==> config.mk <==
export PLATFORM = asap7
export DESIGN_NAME = calc_ctrl
export DESIGN_NICKNAME = d
export VERILOG_FILES = /design/src/rtl/calc_pkg.sv /design/src/rtl/calc_debounce.sv /design/src/rtl/calc_ctrl.sv
export SDC_FILE = /design/constraint.sdc
export NUM_CORES = 1
export LEC_CHECK = 0
export ABC_AREA = 1
export BUFFER_PORTS_ARGS = -buffer_cell BUFx2_ASAP7_75t_R
export CORE_UTILIZATION = 53
export CORNER = TC
export DETAILED_ROUTE_END_ITERATION = 7
export HOLD_SLACK_MARGIN = 6.0
export PLACE_DENSITY_LB_ADDON = 0.3
export SYNTH_ARGS = -nofsm -noshare
export SYNTH_HDL_FRONTEND = slang
export SYNTH_SLANG_ARGS = --single-unit
==> constraint.sdc <==
# times in ps, capacitances in fF
create_clock -name clk -period 375 [get_ports clk]
set_input_delay 93.75 -clock clk [delete_from_list [all_inputs] [get_ports clk]]
set_output_delay 93.75 -clock clk [all_outputs]
set_load 5 [all_outputs]
==> src/rtl/calc_pkg.sv <==
// Shared types and widths for the calculator controller and its button front end.
package calc_pkg;

  localparam int DATA_W = 32;
  localparam int SW_W   = 16;
  localparam int OP_W   = 4;

  typedef enum logic [1:0] {
    IDLE = 2'd0,
    EXEC = 2'd1,
    DONE = 2'd2
  } state_e;

  // Operand B is the switch word with its top bit copied into the upper half.
  function automatic logic [DATA_W-1:0] sextSw(input logic [SW_W-1:0] v);
    return {{(DATA_W - SW_W){v[SW_W-1]}}, v};
  endfunction

endpackage

==> src/rtl/calc_debounce.sv <==
// Button front end: 2-FF synchronizer, counting debouncer and a one-cycle
// rising-edge pulse. A button already held when reset ends stays disarmed
// until it has been seen released once, so it cannot fire a stale press.
module calc_debounce #(
  parameter int DB_CYCLES = 4
) (
  input  logic clk,
  input  logic rst,
  input  logic btn_i,
  output logic pulse_o
);

  localparam logic [7:0] CNT_MAX = 8'(DB_CYCLES - 1);

  logic       sync1_q, sync2_q;
  logic       primed1_q, primed2_q, armed_q;
  logic       level_q, level_d, levelPrev_q;
  logic [7:0] cnt_q, cnt_d;

  // Bring the raw button into the clock domain and arm once a release is seen.
  always_ff @(posedge clk or posedge rst) begin
    if (rst) begin
      sync1_q   <= 1'b0;
      sync2_q   <= 1'b0;
      primed1_q <= 1'b0;
      primed2_q <= 1'b0;
      armed_q   <= 1'b0;
    end else begin
      sync1_q   <= btn_i;
      sync2_q   <= sync1_q;
      primed1_q <= 1'b1;
      primed2_q <= primed1_q;
      armed_q   <= armed_q | (primed2_q & ~sync2_q);
    end
  end

  // Flip the debounced level only after DB_CYCLES consecutive disagreeing samples.
  always_comb begin
    level_d = level_q;
    cnt_d   = cnt_q;
    if (sync2_q == level_q) begin
      cnt_d = 8'd0;
    end else if (cnt_q == CNT_MAX) begin
      level_d = sync2_q;
      cnt_d   = 8'd0;
    end else begin
      cnt_d = cnt_q + 8'd1;
    end
  end

  // Hold the debounced level and its previous value for edge detection.
  always_ff @(posedge clk or posedge rst) begin
    if (rst) begin
      level_q     <= 1'b0;
      levelPrev_q <= 1'b0;
      cnt_q       <= 8'd0;
    end else begin
      level_q     <= level_d;
      levelPrev_q <= level_q;
      cnt_q       <= cnt_d;
    end
  end

  assign pulse_o = level_q & ~levelPrev_q & armed_q;

endmodule

==> src/rtl/calc_ctrl.sv <==
// Calculator controller: turns debounced execute/clear presses into one ALU
// operation at a time, holding operands steady while the external ALU works
// and accumulating its result. Clear always beats execute.
module calc_ctrl
  import calc_pkg::*;
#(
  parameter int DB_CYCLES = 4,
  parameter int ALU_LAT   = 1
) (
  input  logic              clk,
  input  logic              rst,
  input  logic              btnc,
  input  logic              btnac,
  input  logic [OP_W-1:0]   alu_op_in,
  input  logic [SW_W-1:0]   sw,
  output logic [DATA_W-1:0] alu_a,
  output logic [DATA_W-1:0] alu_b,
  output logic [OP_W-1:0]   alu_op,
  input  logic [DATA_W-1:0] alu_result,
  input  logic              alu_ovf,
  output logic [SW_W-1:0]   led,
  output logic              busy,
  output logic              ovf_flag
);

  localparam logic [1:0] LAT_LOAD = 2'(ALU_LAT - 1);

  logic execPulse, clrPulse;

  state_e            state_q;
  logic [DATA_W-1:0] acc_q, opB_q;
  logic [OP_W-1:0]   op_q;
  logic [1:0]        latCnt_q;
  logic              ovf_q, busy_q;

  calc_debounce #(.DB_CYCLES(DB_CYCLES)) u_execBtn (
    .clk     (clk),
    .rst     (rst),
    .btn_i   (btnc),
    .pulse_o (execPulse)
  );

  calc_debounce #(.DB_CYCLES(DB_CYCLES)) u_clearBtn (
    .clk     (clk),
    .rst     (rst),
    .btn_i   (btnac),
    .pulse_o (clrPulse)
  );

  // Operation sequencer: latch operands, wait out the ALU latency, write back.
  always_ff @(posedge clk or posedge rst) begin
    if (rst) begin
      state_q  <= IDLE;
      acc_q    <= '0;
      opB_q    <= '0;
      op_q     <= '0;
      latCnt_q <= 2'd0;
      ovf_q    <= 1'b0;
      busy_q   <= 1'b0;
    end else if (clrPulse) begin
      state_q  <= IDLE;
      acc_q    <= '0;
      ovf_q    <= 1'b0;
      latCnt_q <= 2'd0;
      busy_q   <= 1'b0;
    end else begin
      case (state_q)
        IDLE: begin
          if (execPulse) begin
            op_q     <= alu_op_in;
            opB_q    <= sextSw(sw);
            latCnt_q <= LAT_LOAD;
            state_q  <= EXEC;
            busy_q   <= 1'b1;
          end
        end
        EXEC: begin
          if (latCnt_q == 2'd0) begin
            acc_q   <= alu_result;
            ovf_q   <= ovf_q | alu_ovf;
            state_q <= DONE;
          end else begin
            latCnt_q <= latCnt_q - 2'd1;
          end
        end
        DONE: begin
          state_q <= IDLE;
          busy_q  <= 1'b0;
        end
        default: begin
          state_q <= IDLE;
          busy_q  <= 1'b0;
        end
      endcase
    end
  end

  assign alu_a    = acc_q;
  assign alu_b    = opB_q;
  assign alu_op   = op_q;
  assign led      = acc_q[SW_W-1:0];
  assign busy     = busy_q;
  assign ovf_flag = ovf_q;

endmodule

# ---- Word level (Yosys, flattened, before mapping)
# Index checks and enable logic that the tools add are counted.
dict set report word_totals {
  ff_bits 86
  in_bits 57
  out_inout_bits 86
}
dict set report op_classes {
  addsub 3
  n_eq_ne 9
  mux 21
  n_bitwise 16
  reduce_logical 12
}
# op n
set ops {}
lappend ops {{two-way mux 32 bit} 3}
lappend ops {{two-way mux 8 bit} 4}
lappend ops {{adder 8 x 1 -> 8 bit, second input constant} 2}
lappend ops {{equality test 8 x 2 -> 1 bit, second input constant} 2}
lappend ops {{two-way mux 2 bit} 6}
lappend ops {{AND reduction 2 bit} 5}
lappend ops {{!= test 3 bit, second input constant} 3}
lappend ops {{case mux 2 bit (2 select lines)} 2}
lappend ops {{inverter 1 bit} 7}
lappend ops {{AND 1 bit} 6}
lappend ops {{AND reduction 3 bit} 2}
lappend ops {{two-way mux 1 bit} 5}
lappend ops {{zero test 2 bit} 2}
lappend ops {{nonzero test 2 bit} 2}
lappend ops {{OR 1 bit} 3}
lappend ops {{nonzero test 3 bit} 1}
lappend ops {{equality test 1 bit} 2}
lappend ops {{equality test 2 x 1 -> 1 bit, second input constant} 1}
lappend ops {{!= test 2 bit, second input constant} 1}
lappend ops {{case mux 1 bit (2 select lines)} 1}
lappend ops {{subtractor 2 x 1 -> 2 bit, second input constant} 1}

# ---- Logic depth before layout (Yosys ltp)
# Gate-level depths: netlist of the first run.
dict set report logic_depth {
  ltp_word 6
  ltp_mapped 7
}

# ---- By module
# Synthesis of the first run repeated with hierarchy kept, for this count alone.
dict set report hier_totals {
  hier_cells 513
  hier_area_um2 69.080
}
# mod n_inst cells_per_inst area_each_um2
set by_module_without_submodules {}
lappend by_module_without_submodules {calc_ctrl 1 375 48.143}
lappend by_module_without_submodules {calc_debounce 2 69 10.468}

# ---- Worst setup path before layout of the first run
# Ideal clock, no wire load.
dict set report synth_path {
  kind {register to output}
  startpoint {register alu_b[15] (netlist name)}
  endpoint {output port alu_b[16]}
  t_arrival_ps 173.1
  t_required_ps 281.2
  path_slack_ps 108.2
  path_stages_with_launch 3
  n_path_buf 1
  cell_sequence {DFFASRHQNx1 INVx1 BUFx2}
}
# item line_no
set synth_lines {}
lappend synth_lines {{to (decl)} calc_ctrl.sv:17} ;# output logic [DATA_W-1:0] alu_b,

==> metrics.txt, run 1 <==
Min-Delay Path Class=in -> reg; M4 wire length=around 92 um; commonest non-fill, non-tap cell in the layout=BUFx2; Adder-Cell Fraction of Synth Area=0; drt via density=5.637; Setup CP Type=reg -> out; grt total ovfl=0; CP max-delay cell=DFFASRHQNx1; CTS tree=built; IO Count=143; HPWL after DPL=797.6 um; CP Launch Type=flip-flop; first-pass GRT wire length=approximately 1700 um; Worst-Skew Late Latency=64 ps; WL/cell=1.481 um; Sink Count=86; die area=160.2 um^2; crit path capture type=output port; Simple-Gate Fraction of Synth Area=0.1323; Leakage Power=approximately 47 nW; # DRC=0; worst-path fanout max=17; post-synthesis xor/xnor area fraction=0.01865; fmax=just over 3 GHz; Setup Skew=5.827 ps; port bufs=142; worst slew pin tran=194.5 ps; setup bufs post-CTS=0; detailed router's first-iteration violation count=96; wire length on M2=360 um; Tmin final=329.6 ps; minimum hold slack=23.85 ps; largest family of logic cells by synthesized area=compound AO/OA/AOI/OAI gates; Syn. warnings=1; count of final setup violators=0; CTS Hold Buffers Added=0; Final Wtd Congestion=0.5300; Final Max Tran Viols=0; synthesis-to-finish area growth=23.47%; most frequent cells in the layout=154 x BUFx2, 106 x INVx1, 87 x TIEHIx1, 86 x DFFASRHQNx1, 41 x NOR2x1; initial core utilization=0.5400; total CTS buffers=9; slew margin rel.=0.3922; pin count of the biggest net entering global routing=87; cell row count=39; Resize count post-CTS=0; Post-Syn Area per Cell=0.1482 um^2; Worst Path Required=between 200 and 300 ps; GRT Util Overall=0.08086; final worst slack=45.40 ps; crit share post-route=0.8789; Vias=just under 4000; compound-cell area share of the yosys netlist=0.1565; wire length on M3=488 um; CP cell instances=INVx1 -> BUFx2; Die Y=12.66 um; max-cap viol count=0; sequential-to-total area share from yosys stat=0.5417; arrival time worst endpoint=236 ps; Root Driver=BUFx2; # diodes=0; post-synthesis register bit count=86; die span in x=12.66 um; status=completed; Post-Synthesis Cells=406; dpl ws=approximately 100 ps; critical path buffer and inverter count=2; Cell variety after synth=27; fin util=0.6668; Routed Antenna Nets=0; CP peak stage delay=72 ps; Placeable Area=between 100 and 150 um^2; clock-pin slew on the worst setup and hold paths=37 ps; Reg2Reg Setup Slack=90 ps; H-tree Lvls=3; crit-path leading delay family=buffers and inverters; fin nets=663; Pre-antenna DRT Iters=2; Peak VDD IR=10.11 mV; RSZ-0062 raised after global routing=no; Total Wirelength=1019 um; number of global-route vias before repair=3824; maximum buffer depth of the clock tree=2; pwr/cell area=18340 mW/mm^2; Fillers=576; synthesized area=approximately 60 um^2; Tot Pwr=1.363 mW; final hold vios=0; share of cells above drive strength 1=0.3033; setup tns final=0 ps
[Yosys cell counts, drive strengths merged]
library cell	instances	area share
INV	111	0.082
DFFASRHQN	86	0.54
BUF	43	0.068
NOR2	42	0.062
OAI22	32	0.078
AOI21	23	0.045
NAND2	17	0.029
OAI21	13	0.025
AND3	11	0.016
AND2	5	0.0073
AO21	5	0.0075
XOR2	5	0.013
OR3	3	0.0044
AND4	2	0.0034
NAND3	2	0.0053
NOR3	2	0.0053
XNOR2	2	0.0053
OA21	1	0.0017
TIEHI	1	0.00073
[per-stage QoR]
stage               cells  area, um^2
floorplan             492       63.95
global placement      673       72.89
detailed placement    673       72.89
CTS                   688       74.31
global route          688       74.31
finish                688       74.31
[metal layers]
metal | GRT usage | up-vias | part of all wire
M1 | - | 1506 | -
M6 | 0 | 0 | 0
M4 | 0.02577 | 106 | 0.090
M7 | 0 | - | 0
M2 | 0.1763 | 2018 | 0.35
M5 | 0.04436 | 2 | 0.075
M3 | 0.1553 | 246 | 0.48
[worst reg2reg max path: stages, from the launching register on]
cell	delay [ps]
DFFASRHQNx1	76
NAND2x1	29
INVx2	17
NAND2x2	17
AO21x2	93
OAI22x1	45
[power breakdown]
part           internal (mW)  switching [mW]  total (mW)
Clock                 0.0607          0.0814       0.142
Combinational          0.246           0.506       0.752
Sequential             0.383          0.0858       0.469
Total                  0.690           0.673        1.36
[worst paths after layout]
path / from / to / cells after the start
max: alu_b[15] / alu_b[16] / 2
min: btnc / u_execBtn.sync1_q / 1
max reg2reg: latCnt_q[1] / alu_a[25] / 5
min reg2reg: u_execBtn.sync1_q / u_execBtn.sync2_q / 1
max in group asynchronous: rst / u_clearBtn.sync2_q / 3
min in group asynchronous: rst / alu_b[8] / 3
[state kept, by name (all words and copies together) (netlist names), 2 cells and up]
signal	count
alu_op	4
alu_b	16
state_q	2
latCnt_q	2
alu_a	32
u_clearBtn.cnt_q	8
u_execBtn.cnt_q	8
[final cells by class]
class                      instances  area [um^2]  area share
inverter                         111        4.943     0.06651
timing repair buffer             146        10.76      0.1448
multi-input combinational        165        18.50      0.2490
tie                               87        3.805     0.05121
clock buffer                      15        1.429     0.01923
sequential                        86        32.60      0.4387
tap                               78        2.274     0.03061
[logic make-up (layout without fill, tap and decap cells)]
kind of cell    count (synthesis)  after routing
simple gates                   84             84
xor+xnor                        7              7
buf+inv                       154            272
other cells                     1             87
compound gates                 74             74
flops                          86             86
No activity file was read; power rests on OpenSTA's default activity.
==> run 2: changes to the inputs <==
--- a/config.mk
+++ b/config.mk
@@ -7,10 +7,11 @@
 export LEC_CHECK = 0
 export ABC_AREA = 1
 export BUFFER_PORTS_ARGS = -buffer_cell BUFx2_ASAP7_75t_R
+export CORE_ASPECT_RATIO = 1.75
 export CORE_UTILIZATION = 53
 export CORNER = TC
 export DETAILED_ROUTE_END_ITERATION = 7
-export HOLD_SLACK_MARGIN = 6.0
+export HOLD_SLACK_MARGIN = 5.0
 export PLACE_DENSITY_LB_ADDON = 0.3
 export SYNTH_ARGS = -nofsm -noshare
 export SYNTH_HDL_FRONTEND = slang
==> run 2 against run 1 <==
  * Clock skew fell by 0.64 ps
  * Design area rose by 1.6%
  * Sequential power barely moved
==> metrics.txt, run 2 (synthesis results as in run 1) <==
clock-pin slew on the worst setup and hold paths=27 ps (was 37 ps); final hold vios=0 (unchanged); crit path capture type=output port (unchanged); HPWL after DPL=895 um (was 797.6 um); Sink Count=86 (unchanged); IO Count=143 (unchanged); worst slew pin tran=201.9 ps (was 194.5 ps); commonest non-fill, non-tap cell in the layout=BUFx2 (unchanged); setup bufs post-CTS=0 (unchanged); WL/cell=1.514 um (was 1.481 um); Placeable Area=110.1 um^2 (was 111.5 um^2); fmax=3.052 GHz (was 3.034 GHz); r2r endpoint=alu_a[31] (was alu_a[25]); H-tree Lvls=3 (unchanged); detailed router's first-iteration violation count=62 (was 96); worst-path fanout max=17 (unchanged); # diodes=0 (unchanged); most frequent cells in the layout=142 x BUFx2, 106 x INVx1, 87 x TIEHIx1, 86 x DFFASRHQNx1, 41 x NOR2x1 (was 154 x BUFx2, 106 x INVx1, 87 x TIEHIx1, 86 x DFFASRHQNx1, 41 x NOR2x1); Reg2Reg Setup Slack=90 ps (about the same); Routed Antenna Nets=0 (unchanged); Pre-antenna DRT Iters=3 (was 2); CTS tree=built (unchanged); worst hold path cell count=1 (unchanged); Min-Delay Path Class=in -> reg (unchanged); Setup Skew=5.186 ps (was 5.827 ps); fin nets=664 (was 663); setup tns final=0 ps (unchanged); cell row count=51 (was 39); Worst Path Required=281 ps (about the same); max-cap viol count=0 (unchanged); minimum hold slack=26.94 ps (was 23.85 ps); slew margin rel.=0.3690 (was 0.3922); CTS Hold Buffers Added=0 (unchanged); first-pass GRT wire length=1774 um (was 1724 um); share of cells above drive strength 1=0.3056 (was 0.3033); Final Wtd Congestion=0.5431 (was 0.5300); CP Launch Type=flip-flop (unchanged); Endpoint, Worst Hold=u_execBtn.sync1_q (unchanged); maximum buffer depth of the clock tree=2 (unchanged); Root Driver=BUFx4 (was BUFx2); RSZ-0062 raised after global routing=no (unchanged); Peak VDD IR=4.196 mV (was 10.11 mV); synthesis-to-finish area growth=25.46% (was 23.47%); pwr/cell area=18450 mW/mm^2 (was 18340 mW/mm^2); # DRC=0 (unchanged); Tmin final=327.7 ps (was 329.6 ps); Total Wirelength=1081 um (was 1019 um); Fillers=619 (was 576); total CTS buffers=9 (unchanged); Leakage Power=48.11 nW (was 47.16 nW); GRT Util Overall=0.08481 (was 0.08086); Worst-Skew Late Latency=65 ps (was 64 ps); Largest register FFs=32 (unchanged); Worst Reg-to-Reg Cells=5 (unchanged); Setup CP Type=reg -> out (unchanged); hold path start=btnc (unchanged); initial core utilization=0.5469 (was 0.5400); crit share post-route=0.8738 (was 0.8789); arrival time worst endpoint=234 ps (was 236 ps); port bufs=142 (unchanged); status=completed (unchanged); Final Max Tran Viols=0 (unchanged); die span in x=10.06 um (was 12.66 um); Resize count post-CTS=0 (unchanged); count of final setup violators=0 (unchanged); Vias=3872 (was 3878); die area=161.8 um^2 (was 160.2 um^2); drt via density=5.423 (was 5.637); Reg2Reg Launch Point=latCnt_q[1] (unchanged); grt total ovfl=0 (unchanged); number of global-route vias before repair=3853 (was 3824); pin count of the biggest net entering global routing=63 (was 87); Die Y=16.10 um (was 12.66 um)
[run 2: cell type report]
class	instances	area (um^2)	share of cell area
tie	87	3.805	0.05040
inverter	111	4.943	0.06546
clock buffer	10	1.123	0.01487
timing repair buffer	147	11.02	0.1460
multi-input combinational	165	18.50	0.2450
tap	102	2.974	0.03939
sequential	86	32.60	0.4317
clock inverter	6	0.5395	0.007144
[run 2: metrics by stage]
step           utilization  std cells  power, mW  cell area (um^2)  worst slack, ps
3_3_place_gp        0.6710        698      1.234             73.85            102.6
4_1_cts             0.6861        714      1.402             75.51            44.71
5_1_grt             0.6861        714      1.441             75.51            33.97
6_report            0.6861        714      1.393             75.51            47.32
2_1_floorplan            -        492      1.117             63.95            55.50
3_5_place_dp        0.6710        698      1.247             73.85            99.58
[run 2: report_power, final]
group          total, mW  internal (mW)  leakage, nW  switching [mW]
clock network      0.160         0.0627         2.02          0.0972
logic              0.764          0.252         32.0           0.512
registers          0.469          0.384         14.1          0.0857
[run 2: per-layer routing]
metal	GRT usage	vias up	wire, um
M6	0	0	0
M7	0	-	0
M4	0.02730	110	87
M1	-	1509	-
M5	0.04798	0	99
M2	0.1556	2019	312
M3	0.1834	234	582
[run 2: how the worst max path moves through the flow]
stage                end  depth (start not counted)        start
2_1_floorplan   alu_a[0]                          1          rst
3_3_place_gp   alu_a[22]                          5  latCnt_q[1]
3_5_place_dp   alu_a[16]                          5  latCnt_q[1]
4_1_cts        alu_b[17]                          2    alu_b[15]
5_1_grt        alu_b[30]                          2    alu_b[15]
6_report       alu_b[22]                          2    alu_b[15]
[run 2: critical path, cell delays in order (launching register included)]
cell,delay [ps]
DFFASRHQNx1,70
INVx1,53
BUFx2,45
==> run 3: changes to the inputs <==
--- a/config.mk
+++ b/config.mk
@@ -8,11 +8,12 @@
 export ABC_AREA = 1
 export BUFFER_PORTS_ARGS = -buffer_cell BUFx2_ASAP7_75t_R
 export CORE_ASPECT_RATIO = 1.75
-export CORE_UTILIZATION = 53
+export CORE_UTILIZATION = 48
 export CORNER = TC
 export DETAILED_ROUTE_END_ITERATION = 7
 export HOLD_SLACK_MARGIN = 5.0
 export PLACE_DENSITY_LB_ADDON = 0.3
+export SLEW_MARGIN = 20
 export SYNTH_ARGS = -nofsm -noshare
 export SYNTH_HDL_FRONTEND = slang
 export SYNTH_SLANG_ARGS = --single-unit
==> constraint.sdc (replaced) <==
# times in ps, capacitances in fF
create_clock -name clk -period 264 [get_ports clk]
set_input_delay 66 -clock clk [delete_from_list [all_inputs] [get_ports clk]]
set_output_delay 66 -clock clk [all_outputs]
set_load 5 [all_outputs]
==> run 3 against run 2 <==
  * Critical path depth grew 1
  * Largest power group unchanged
  * The flow now finishes with violations (negative setup slack)
  * Highest routed layer unchanged
  * Critical path type unchanged
  * Clock power grew 50%
  * First-iteration DRC count shrank 24%
  * Routed wire length grew 4.9%
==> metrics.txt, run 3 (synthesis results as in run 1) <==
status=complete, but fails checks (was completed); violated checks=negative setup slack; Reg2Reg Launch Point=state_q[0] (was latCnt_q[1]); GRT Util Overall=0.07884 (was 0.08481); IO Count=143 (unchanged); Largest register FFs=32 (unchanged); Reg2Reg Setup Slack=14 ps (was 90 ps); CP Launch Type=flip-flop (unchanged); grt total ovfl=0 (unchanged); maximum buffer depth of the clock tree=2 (unchanged); die area=175.9 um^2 (was 161.8 um^2); r2r endpoint=alu_a[0] (was alu_a[31]); final worst slack=-4.875 ps (was 47.32 ps); share of cells above drive strength 1=0.3227 (was 0.3056); final hold vios=0 (unchanged); worst slew pin tran=110.0 ps (was 201.9 ps); Total Wirelength=1134 um (was 1081 um); worst hold path cell count=3 (was 1); critical path buffer and inverter count=3 (was 2); number of global-route vias before repair=4035 (was 3853); Setup CP Type=reg -> out (unchanged); Worst-Skew Late Latency=64 ps (was 65 ps); # DRC=0 (unchanged); area post-placement=74.72 um^2 (was 73.85 um^2); crit share post-route=1.018; Routed Antenna Nets=0 (unchanged); H-tree Lvls=3 (unchanged); total CTS buffers=9 (unchanged); Final Wtd Congestion=0.5447 (was 0.5431); minimum hold slack=13.94 ps (was 26.94 ps); Peak VDD IR=8.390 mV (was 4.196 mV); Setup Skew=4.856 ps (was 5.186 ps); Worst Reg-to-Reg Cells=6 (was 5); worst-path fanout max=5 (was 17); crit path capture type=output port (unchanged); most used cell, CP=BUFx6f; Tot Pwr=2.085 mW (was 1.393 mW); max-cap viol count=0 (unchanged); first-pass GRT wire length=1806 um (was 1774 um); count of final setup violators=9 (was 0); area of the multi-input gates=18.50 um^2 (unchanged); Placeable Area=122.8 um^2 (was 110.1 um^2); slew margin rel.=0.6562 (was 0.3690); WL/cell=1.545 um (was 1.514 um); CP peak stage delay=75 ps (was 70 ps); crit-path leading delay family=flip-flops (was buffers and inverters); Leakage Power=53.27 nW (was 48.11 nW); fin util=0.6397 (was 0.6861); CP max-delay cell=DFFASRHQNx1 (unchanged); Worst Path Required=198 ps (was 281 ps); wire length on M3=625 um (was 582 um); Fillers=704 (was 619); Die Y=16.81 um (was 16.10 um); Final Max Tran Viols=0 (unchanged); Min-Delay Path Class=in -> reg (unchanged); fin nets=678 (was 664); CTS tree=built (unchanged); wire length on M2=323 um (was 312 um); storage element area=32.60 um^2 (unchanged); CP cell instances=BUFx6f -> INVx6 -> BUFx6f (was INVx1 -> BUFx2); Design Area, Final=78.57 um^2 (was 75.51 um^2); routing usage on M2=0.1427 (was 0.1556); busiest metal layer after global routing=M3 (unchanged); arrival time worst endpoint=203 ps (was 234 ps); HPWL after DPL=910 um (was 895 um); cell row count=54 (was 51); clock-pin slew on the worst setup and hold paths=28 ps (was 27 ps); Tmin final=~270 ps; Sink Count=86 (unchanged); Pre-antenna DRT Iters=4 (was 3); Root Driver=BUFx4 (unchanged); Vias=3957 (was 3872); Endpoint, Worst Hold=alu_a[2] (was u_execBtn.sync1_q); most frequent cells in the layout=127 x BUFx2, 105 x INVx1, 87 x TIEHIx1, 86 x DFFASRHQNx1, 41 x NOR2x1 (was 142 x BUFx2, 106 x INVx1, 87 x TIEHIx1, 86 x DFFASRHQNx1, 41 x NOR2x1); commonest non-fill, non-tap cell in the layout=BUFx2 (unchanged); synthesis-to-finish area growth=30.55% (was 25.46%); RSZ-0062 raised after global routing=yes (was no); drt via density=5.391 (was 5.423); # diodes=0 (unchanged); hold path start=alu_result[2] (was btnc); port bufs=142 (unchanged); M3 GRT Util=0.1756 (was 0.1834); dpl ws=6.672 ps (was 99.58 ps); die span in x=10.46 um (was 10.06 um); fmax=3.719 GHz; initial core utilization=0.4900 (was 0.5469); pwr/cell area=26540 mW/mm^2 (was 18450 mW/mm^2); M4 wire length=86 um (was 87 um); M4 Use GR=0.02321 (was 0.02730); pin count of the biggest net entering global routing=24 (was 63); detailed router's first-iteration violation count=47 (was 62)
-- run 3: worst max path at each step --
stage | startpoint | end | cells after the start
finish | alu_b[15] | alu_b[24] | 3
global route | alu_b[15] | alu_b[25] | 3
CTS | alu_b[15] | alu_b[31] | 2
detailed placement | state_q[0] | alu_b[15] | 6
global placement | state_q[0] | alu_b[1] | 6
floorplan | alu_b[15] | alu_b[16] | 2
-- run 3: final cells by class --
class | instances | area share
Timing Repair Buffer | 159 | 0.1720
Sequential cell | 86 | 0.4149
Clock buffer | 12 | 0.01874
Inverter | 111 | 0.06383
Tap cell | 108 | 0.04008
Tie cell | 87 | 0.04843
Clock inverter | 4 | 0.004268
Timing Repair inverter | 2 | 0.002227
Multi-Input combinational cell | 165 | 0.2355
-- run 3: report_power, final --
| group | switching (mW) | leakage, nW | internal, mW |
|---|---|---|---|
| combinational | 0.749 | 36.9 | 0.429 |
| sequential | 0.121 | 14.1 | 0.545 |
| clock | 0.131 | 2.24 | 0.110 |
| total | 1.00 | 53.3 | 1.08 |
-- run 3: metrics by stage --
stage / std cells / TNS (ps)
6_report: 734 / -36.04
3_5_place_dp: 710 / 0
5_1_grt: 734 / -143.1
2_1_floorplan: 492 / 0
3_3_place_gp: 710 / 0
4_1_cts: 729 / -79.53
-- run 3: repair_timing --
action | CTS | global route
resized for setup | 2 | 60
hold endpoints to repair | 2 | 0
gates cloned | 0 | 2
setup buffers | 1 | 3
hold buffers | 2 | 0
setup endpoints to repair | 17 | 19
-- run 3: per-layer routing --
metal / vias up / part of all wire
M7: - / 0
M6: 0 / 0
M5: 0 / 0.087
M4: 114 / 0.076
M3: 217 / 0.55
M2: 2089 / 0.28
M1: 1537 / -
-- run 3: worst register-to-register path, stage by stage (launching register included) --
cell and delay (ps):
DFFASRHQNx1 71, BUFx3 28, NOR2x2 15, NAND2x2 14, AO21x2 45, BUFx6f 38
OAI22x1 19
